$ cat src/rtl/parity_engine_scheduler.sv
// Round-robin scheduler that time-shares one external Moore toggle/parity engine
// among NREQ serial requesters, one BURST-bit transaction per grant.
module parity_engine_scheduler #(
  parameter int NREQ  = 4,
  parameter int BURST = 8
) (
  input  logic            clk,
  input  logic            rst,
  input  logic [NREQ-1:0] req_i,
  input  logic [NREQ-1:0] din_bus_i,
  output logic [NREQ-1:0] grant_o,
  output logic            take_o,
  output logic            eng_rst_o,
  output logic            eng_din_o,
  input  logic            eng_dout_i,
  output logic            done_o,
  output logic [2:0]      done_id_o,
  output logic            result_o
);

  localparam int CW = $clog2(BURST);
  localparam int IW = (NREQ > 1) ? $clog2(NREQ) : 1;
  localparam logic [CW-1:0] LAST = CW'(BURST - 1);

  typedef enum logic [2:0] {
    IDLE,
    CLEAR,
    PRIME,
    RUN,
    DONE
  } state_t;

  state_t          state_q;
  logic [2:0]      owner_q;
  logic [2:0]      ptr_q;
  logic [CW-1:0]   cnt_q;
  logic [NREQ-1:0] grant_q;

  logic [2:0]      ptrWrap;
  logic [2:0]      arbPtr;
  logic [3:0]      candIdx;
  logic            reqFound;
  logic [2:0]      owner_d;
  logic [NREQ-1:0] grant_d;

  assign ptrWrap = (owner_q == 3'(NREQ - 1)) ? 3'd0 : owner_q + 3'd1;

  // In DONE the search starts just past the outgoing owner, so the ptr_q update
  // made on that same edge is not yet visible and is bypassed here.
  assign arbPtr = (state_q == DONE) ? ptrWrap : ptr_q;

  // Scan from the highest offset down so the lowest offset from arbPtr wins.
  always_comb begin
    reqFound = 1'b0;
    owner_d  = '0;
    candIdx  = '0;
    for (int i = NREQ - 1; i >= 0; i--) begin
      candIdx = {1'b0, arbPtr} + 4'(i);
      if (candIdx >= 4'(NREQ)) begin
        candIdx = candIdx - 4'(NREQ);
      end
      if (req_i[candIdx[IW-1:0]]) begin
        reqFound = 1'b1;
        owner_d  = candIdx[2:0];
      end
    end
  end

  always_comb begin
    grant_d = '0;
    for (int j = 0; j < NREQ; j++) begin
      grant_d[j] = reqFound && (owner_d == 3'(j));
    end
  end

  always_ff @(posedge clk) begin
    if (rst) begin
      state_q <= IDLE;
      owner_q <= '0;
      ptr_q   <= '0;
      cnt_q   <= '0;
      grant_q <= '0;
    end else begin
      case (state_q)
        IDLE: begin
          if (reqFound) begin
            owner_q <= owner_d;
            grant_q <= grant_d;
            state_q <= CLEAR;
          end
        end
        CLEAR: begin
          state_q <= PRIME;
        end
        PRIME: begin
          cnt_q   <= '0;
          state_q <= RUN;
        end
        RUN: begin
          cnt_q <= cnt_q + CW'(1);
          if (cnt_q == LAST) begin
            state_q <= DONE;
          end
        end
        DONE: begin
          ptr_q <= ptrWrap;
          if (reqFound) begin
            owner_q <= owner_d;
            grant_q <= grant_d;
            state_q <= CLEAR;
          end else begin
            grant_q <= '0;
            state_q <= IDLE;
          end
        end
        default: begin
          state_q <= IDLE;
        end
      endcase
    end
  end

  // Reset is synchronous, so outputs are masked while rst is high to keep them
  // quiet even in the cycle before the state register has been cleared.
  assign grant_o   = rst ? '0 : grant_q;
  assign take_o    = !rst && (state_q == RUN);
  assign eng_rst_o = rst || (state_q == CLEAR);
  assign eng_din_o = take_o && |(din_bus_i & grant_q);
  assign done_o    = !rst && (state_q == DONE);
  assign done_id_o = done_o ? owner_q : 3'd0;
  assign result_o  = done_o && eng_dout_i;

endmodule

$ cat config.mk
export PLATFORM = ihp-sg13g2
export DESIGN_NAME = parity_engine_scheduler
export DESIGN_NICKNAME = d
export VERILOG_FILES = /design/src/rtl/parity_engine_scheduler.sv
export SDC_FILE = /design/constraint.sdc
export NUM_CORES = 1
export LEC_CHECK = 0
export ABC_AREA = 1
export BUFFER_PORTS_ARGS = -buffer_cell sg13g2_buf_4
export CORE_MARGIN = 17
export CORE_UTILIZATION = 40
export CTS_CLUSTER_SIZE = 4
export DETAILED_ROUTE_END_ITERATION = 10
export MAX_ROUTING_LAYER = Metal4
export PLACE_DENSITY_LB_ADDON = 0.15
export SLEW_MARGIN = 20
export SYNTH_ARGS = -nofsm -noshare
export SYNTH_HDL_FRONTEND = slang
export SYNTH_SLANG_ARGS = --single-unit
$ cat constraint.sdc
create_clock -name clk -period 3.55 [get_ports clk]
set_clock_uncertainty 0.2 [all_clocks]
set_input_delay 0.5325 -clock clk [delete_from_list [all_inputs] [get_ports clk]]
set_output_delay 0.5325 -clock clk [all_outputs]
set_load 0.05 [all_outputs]
==> metrics.txt, run 1 <==
GRT Util Overall=roughly 7.5%; maxcap violations=0; worst slew pin tran=around 260 ps; Unique masters post-synth=23; CTS tree=built; Die X=~110 µm; Compound-Gate Fraction of Synth Area=9.10%; # fillers=313; Setup Fix Bufs, Post-CTS=0; worst hold-check path type=register to register; Post-Place Cells=roughly 220; Pleak=approximately 150 nW; DRT Wirelength=between 4000 and 5000 µm; Avg Inst Size Synth=about 12 µm²; post-synthesis mux area share=0%; # hold bufs at CTS=0; register area share after synthesis=between 30% and 40%; mapped cell area=roughly 0.0022 mm²; largest net degree at the start of global routing=8; DR WL Metal4=83 µm; Critical Path RT=about 2800 ps; PostCTS Resize Cnt=0; Final HPWL DP=about 3500 µm; Vias/cell=5.04; P per Cell Area=roughly 190 mW/mm²; clock buffer depth=2; max_slew headroom=roughly nine tenths; max-fanout violation count=0; switch share=roughly 28%; r2r endpoint=grant_q[3]; Finished Cell Area=around 0.0027 mm²; FMAX=roughly 510 MHz; initial drt markers=53; clock latency on the worst-skew pair=180 ps; Core Util, Final=54.1%; fin. max-slew vios=0; DR vias=1145; XOR/XNOR share of the synthesized area=roughly 2.0%; Int Power=between 0.3 and 0.4 mW; antenna viol nets, final=0; largest family of logic cells by synthesized area=simple AND/OR/NAND/NOR gates; Sw Pwr=between 0.1 and 0.15 mW; Clock Sinks=16; simple-gate share of the synthesized area=a little under half; worst hold margin=about 110 ps; Core ar.=about 0.0050 mm²; multi-input combinational cell area=~0.0012 mm²; most frequent cells in the layout=49 x nand2_1, 27 x buf_4, 22 x inv_1; warning count from the yosys run=1; clk slew on worst S/H paths=30 ps; HP Start=cnt_q[2]; flop2flop setup slack=~1700 ps; outcome=completed; Row Count=18; commonest non-fill, non-tap cell in the layout=nand2_1; Startpoint Class=input pin; Inserted Diodes=0; Tapcells=0; PortBufs=22; Sequential Area=around 780 µm²; IO Pins=23; H-tree levels=2; Clock Power Share=between 10% and 20%; worst reg-to-reg path cell count=16; Layout Cells excl Fill=227; hold path depth=2; Design Power=between 0.5 and 0.6 mW; critical path class=input pin to output pin; Routed wire per std cell=18.2 µm; DR pass1 iterations=4; CP Data Arrival Time=1220 ps; Net count, final=240; RSZ-0062 raised after global routing=no; clk root buf=buf_4; critical-path maximum fanout=6; power share of the combinational group=a little over a quarter; Max VDD drop=around 1.9 mV; Metal3 WL post-DR=about 1600 µm; die height=~110 µm; gr ovfl total=0; final worst slack=1600 ps; initial antenna violation count=0; Initial Utilization=a little over two fifths; Yosys reg bits=16; Hold Path Sink=cnt_q[2]; CP Capture Type=output pin; cts bufs inserted=5; vias in the first global route=around 1200; Final Setup Violations=0; sequential fraction of design power=54.8%; Remaining DRCs=0; placed instance area=approximately 0.0026 mm²; Area Growth Syn to Fin=23.7%; min cycle time layout=~2000 ps; dpl ws=approximately 1600 ps; r2r startpoint=state_q[0]; share of cells above drive strength 1=between 20% and 30%; global-route wire length before repair=6840 µm; final hold viol count=0; Die Area=~0.012 mm²; setup TNS=0 ps; RePlAce Congestion=~0.53; Gate Count Post-Synth=between 150 and 200; Metal2 Wirelength=between 2000 and 2500 µm; Tcrit/Tclk final=a little over half
[synth_stat cells]
cell type,number,area share [%]
nand2_1,49,16
inv_1,22,5.5
nand2_2,20,10
nor2_1,19,6.3
dfrbpq_1,16,36
a21oi_1,11,4.6
nor2b_1,10,4.2
o21ai_1,8,3.3
nand3_1,5,2.1
nand2b_1,4,1.7
nor2_2,4,2.0
nor3_1,3,1.3
xnor2_1,2,1.3
a221oi_1,1,0.67
a22oi_1,1,0.50
and3_1,1,0.58
buf_1,1,0.33
inv_2,1,0.33
inv_4,1,0.50
nand4_1,1,0.50
nor3_2,1,0.75
tiehi,1,0.33
xor2_1,1,0.67
[area by class of cell]
class                      instances  share of cell area [%]
inverter                          24                    5.13
multi-input combinational        141                    46.0
sequential                        16                    29.2
clock buffer                       5                    2.70
timing repair buffer              25                    12.7
tie                               16                    4.32
[power groups by stage]
stage / clock network (mW) / registers (mW) / logic [mW]
floorplan: 0 / 0.282 / 0.106
global placement: 0 / 0.286 / 0.137
detailed placement: 0 / 0.286 / 0.141
CTS: 0.0947 / 0.283 / 0.142
global route: 0.103 / 0.285 / 0.159
finish: 0.0920 / 0.284 / 0.142
[critical path: stages]
cell	delay, ps
buf_4	80
buf_1	130
buf_1	160
inv_1	120
nand2_1	60
buf_4	130
[layer usage]
metal,share of wire (%),vias up,GRT usage [%]
Metal1,-,650,-
Metal2,58,483,14.8
Metal3,40,12,7.63
Metal4,2.0,0,0
Metal5,0,-,-
[registers in the layout, indices dropped and copies added (netlist names)]
register,flops
grant_q,4
cnt_q,3
state_q,3
ptr_q,3
owner_q,3
[logic make-up (layout without fill, tap and decap cells)]
logic type,after synthesis,after routing
compound gates,21,21
xor+xnor,3,3
buf+inv,25,54
flops,16,16
other cells,1,16
simple gates,117,117
[how the worst max path moves through the flow]
stage,startpoint,endpoint,slack (ps),cells past startpoint
final,rst,eng_rst_o,1600,6
after global routing,state_q[0],grant_q[3],1440,16
after CTS,rst,eng_rst_o,1590,6
after detailed placement,rst,eng_rst_o,1590,6
after global placement,rst,eng_rst_o,1610,6
after floorplan,rst,eng_din_o,1340,3
Power figures use the tool's default switching activity.
==> inputs of run 2 (changes only) <==
Settings changed: ABC_AREA 1 to 0.
Clock period 3.55 ns to 1.7 ns, I/O delays scaled along.
==> metrics.txt, run 2 <==
outcome=completed; Die X=106 µm (-1.4%); Tcrit/Tclk final=between 90% and 100%; DRT Wirelength=3980 µm (-3.6%); Clock Power Share=22.2% (+4.4 points); CP Capture Type=register; Synth area leader=dfrbpq_1; # fillers=280 (-11%); initial antenna violation count=0 (unchanged); Avg Inst Size Synth=14.4 µm² (+21%); global-route wire length before repair=6610 µm (-3.4%); sequential fraction of design power=62.9% (+8.1 points); top cells by instance count after synthesis=18 x nand2_1, 16 x dfrbpq_1, 15 x nor2_1, 11 x a21oi_1, 10 x o21ai_1; Vias/cell=5.99 (+19%); maxcap violations=0 (unchanged); Remaining DRCs=0 (unchanged); commonest non-fill, non-tap cell in the layout=buf_4; CTS tree=built; Unique masters post-synth=34 (+48%); Final Setup Violations=0 (unchanged); placed instance area=0.00246 mm² (-5.9%); worst hold margin=30.7 ps (-74.5 ps); Post-Place Cells=184 (-17%); Primary FF master, synth=dfrbpq_1; CP Data Arrival Time=1460 ps (+240 ps); IO Pins=23 (unchanged); Finished Cell Area=0.00256 mm² (-4.7%); final hold viol count=0 (unchanged); # hold bufs at CTS=0 (unchanged); cts bufs inserted=5 (unchanged); ranking of synthesized cells by area=dfrbpq_1 38%, nand2_1 6.3%, nor2_1 5.2%; clk root buf=buf_4; Routed wire per std cell=20.8 µm (+15%); switch share=19.6% (-7.9 points); max FFs per register=4 (unchanged); clock buffer depth=2 (unchanged); most common cell in the netlist=nand2_1; H-tree levels=2 (unchanged); Max VDD drop=2.05 mV (+8.2%); Sw Pwr=0.169 mW (+18%); worst reg-to-reg path cell count=9 (-7); Tapcells=0 (unchanged); largest net degree at the start of global routing=9 (+1); Final HPWL DP=3280 µm (-5.4%); Int Power=0.690 mW (+84%); antenna viol nets, final=0 (unchanged); Startpoint Class=register; DR pass1 iterations=4 (unchanged); worst slew pin tran=232 ps (-25.3 ps); Pleak=158 nW (+4.2%); Core ar.=0.00487 mm² (-2.0%); share of cells above drive strength 1=20.4% (-3.4 points); Sequential Area=784 µm² (unchanged); hold path depth=2 (unchanged); Hold Path Sink=owner_q[2]; clock latency on the worst-skew pair=180 ps (about the same); register area share after synthesis=37.7% (+1.6 points); max_slew headroom=90.7% (+1.0 points); Critical Path RT=1560 ps (-1260 ps); max-fanout violation count=0 (unchanged); worst hold-check path type=input pin to register; fin. max-slew vios=0 (unchanged); FMAX=slightly above 600 MHz; mapped cell area=0.00208 mm² (-4.2%); PortBufs=22 (unchanged); Synth top area share=37.7% (+1.6 points); critical-path maximum fanout=5 (-1); GRT Util Overall=7.45% (-0.049 points); RSZ-0062 raised after global routing=no; setup TNS=0 ps (unchanged); Clock Sinks=16 (unchanged); r2r endpoint=grant_q[1]; flop2flop setup slack=100 ps (-1560 ps); r2r startpoint=state_q[0]; Die Area=0.0113 mm² (-2.9%); most frequent cells in the layout=27 x buf_4, 17 x nand2_1, 16 x dfrbpq_1, 16 x tiehi, 14 x nor2_1; vias in the first global route=1094 (-5.9%); Design Power=0.859 mW (+66%); Row Count=18 (unchanged); Initial Utilization=42.8% (-0.98 points); die height=106 µm (-1.4%); min cycle time layout=about 1600 ps; power share of the combinational group=14.9% (-12 points); RePlAce Congestion=0.554 (+3.8%); Yosys reg bits=16 (unchanged); Gate Count Post-Synth=145 (-21%); Layout Cells excl Fill=191 (-16%); multi-input combinational cell area=0.00113 mm² (-8.2%); critical path class=register to register; initial drt markers=95 (+79%); Net count, final=204 (-15%); Inserted Diodes=0 (unchanged); register with the most flip-flops=grant_q; DR vias=1145 (unchanged); Area Growth Syn to Fin=23.0%; gr ovfl total=0 (unchanged); HP Start=rst; P per Cell Area=335 mW/mm² (+74%); warning count from the yosys run=1 (unchanged); clk slew on worst S/H paths=40 ps (about the same)
==> run 2: cell types whose count changed after synthesis, moves of 5 or more <==
| cell | previous run | this run |
|---|---|---|
| a22oi_1 | 1 | 6 |
| nand2_1 | 49 | 18 |
| inv_1 | 22 | 9 |
| nand2_2 | 20 | 1 |
| and2_1 | 0 | 8 |
==> run 2: worst max-delay path by stage <==
stage                    to  startpoint  slack, ps
6_report         grant_q[1]  state_q[0]        100
5_1_grt          grant_q[1]  state_q[0]          6
4_1_cts            result_o  state_q[0]         20
3_5_place_dp     grant_q[2]  state_q[0]        100
3_3_place_gp     grant_q[1]  state_q[0]        120
2_1_floorplan  done_id_o[0]  state_q[0]         40
==> run 2: cells by family (layout without fill, tap and decap cells) <==
kind of cell | count (synthesis) | in the layout | share of synthesized area, %
buffers and inverters | 16 | 47 | 7.85
other | 1 | 16 | 0.349
muxes | 3 | 3 | 4.53
AOI/OAI and AO/OA | 32 | 32 | 15.8
xor gates and xnor gates | 1 | 1 | 0.698
DFF | 16 | 16 | 37.7
and+or+nand+nor | 76 | 76 | 33.1
==> run 2: layout make-up <==
cell class	count	area share (%)
Sequential cell	16	30.6
Timing Repair Buffer	33	15.8
Inverter	9	1.91
Multi-Input combinational cell	112	44.3
Tie cell	16	4.54
Clock buffer	5	2.83
==> run 2: per-stage QoR <==
stage / setup WS [ps] / utilization, %
6_report: 95.9 / 52.6
5_1_grt: 5.89 / 52.6
4_1_cts: 24.4 / 52.1
3_5_place_dp: 96.8 / 50.6
3_3_place_gp: 119 / 50.6
2_1_floorplan: 36.1 / -
==> run 2: timing repair <==
item	CTS	global route
endpoints found under the setup margin	0	10
setup buffers	0	2
resized for setup	0	4
==> run 2: worst max-delay path: stages, from the launching register on <==
cell and delay [ps]:
dfrbpq_1 220, nor2_2 100, buf_2 120, a21oi_1 100, nand3b_1 160, a22oi_1 130
nor4_2 70, buf_2 110, or4_1 220, a21oi_2 70
==> run 2: routing by layer <==
layer / GRT usage [%] / routed length (µm)
Metal2: 14.1 / 2100
Metal4: 0 / 103
Metal3: 8.01 / 1780
Metal5: - / 0
==> run 2: power groups by stage <==
| stage | clock [mW] | combinational [mW] | sequential [mW] |
|---|---|---|---|
| detailed placement | 0 | 0.124 | 0.545 |
| finish | 0.191 | 0.128 | 0.540 |
| global placement | 0 | 0.122 | 0.544 |
| floorplan | 0 | 0.0870 | 0.541 |
| global route | 0.212 | 0.141 | 0.541 |
| CTS | 0.198 | 0.124 | 0.539 |
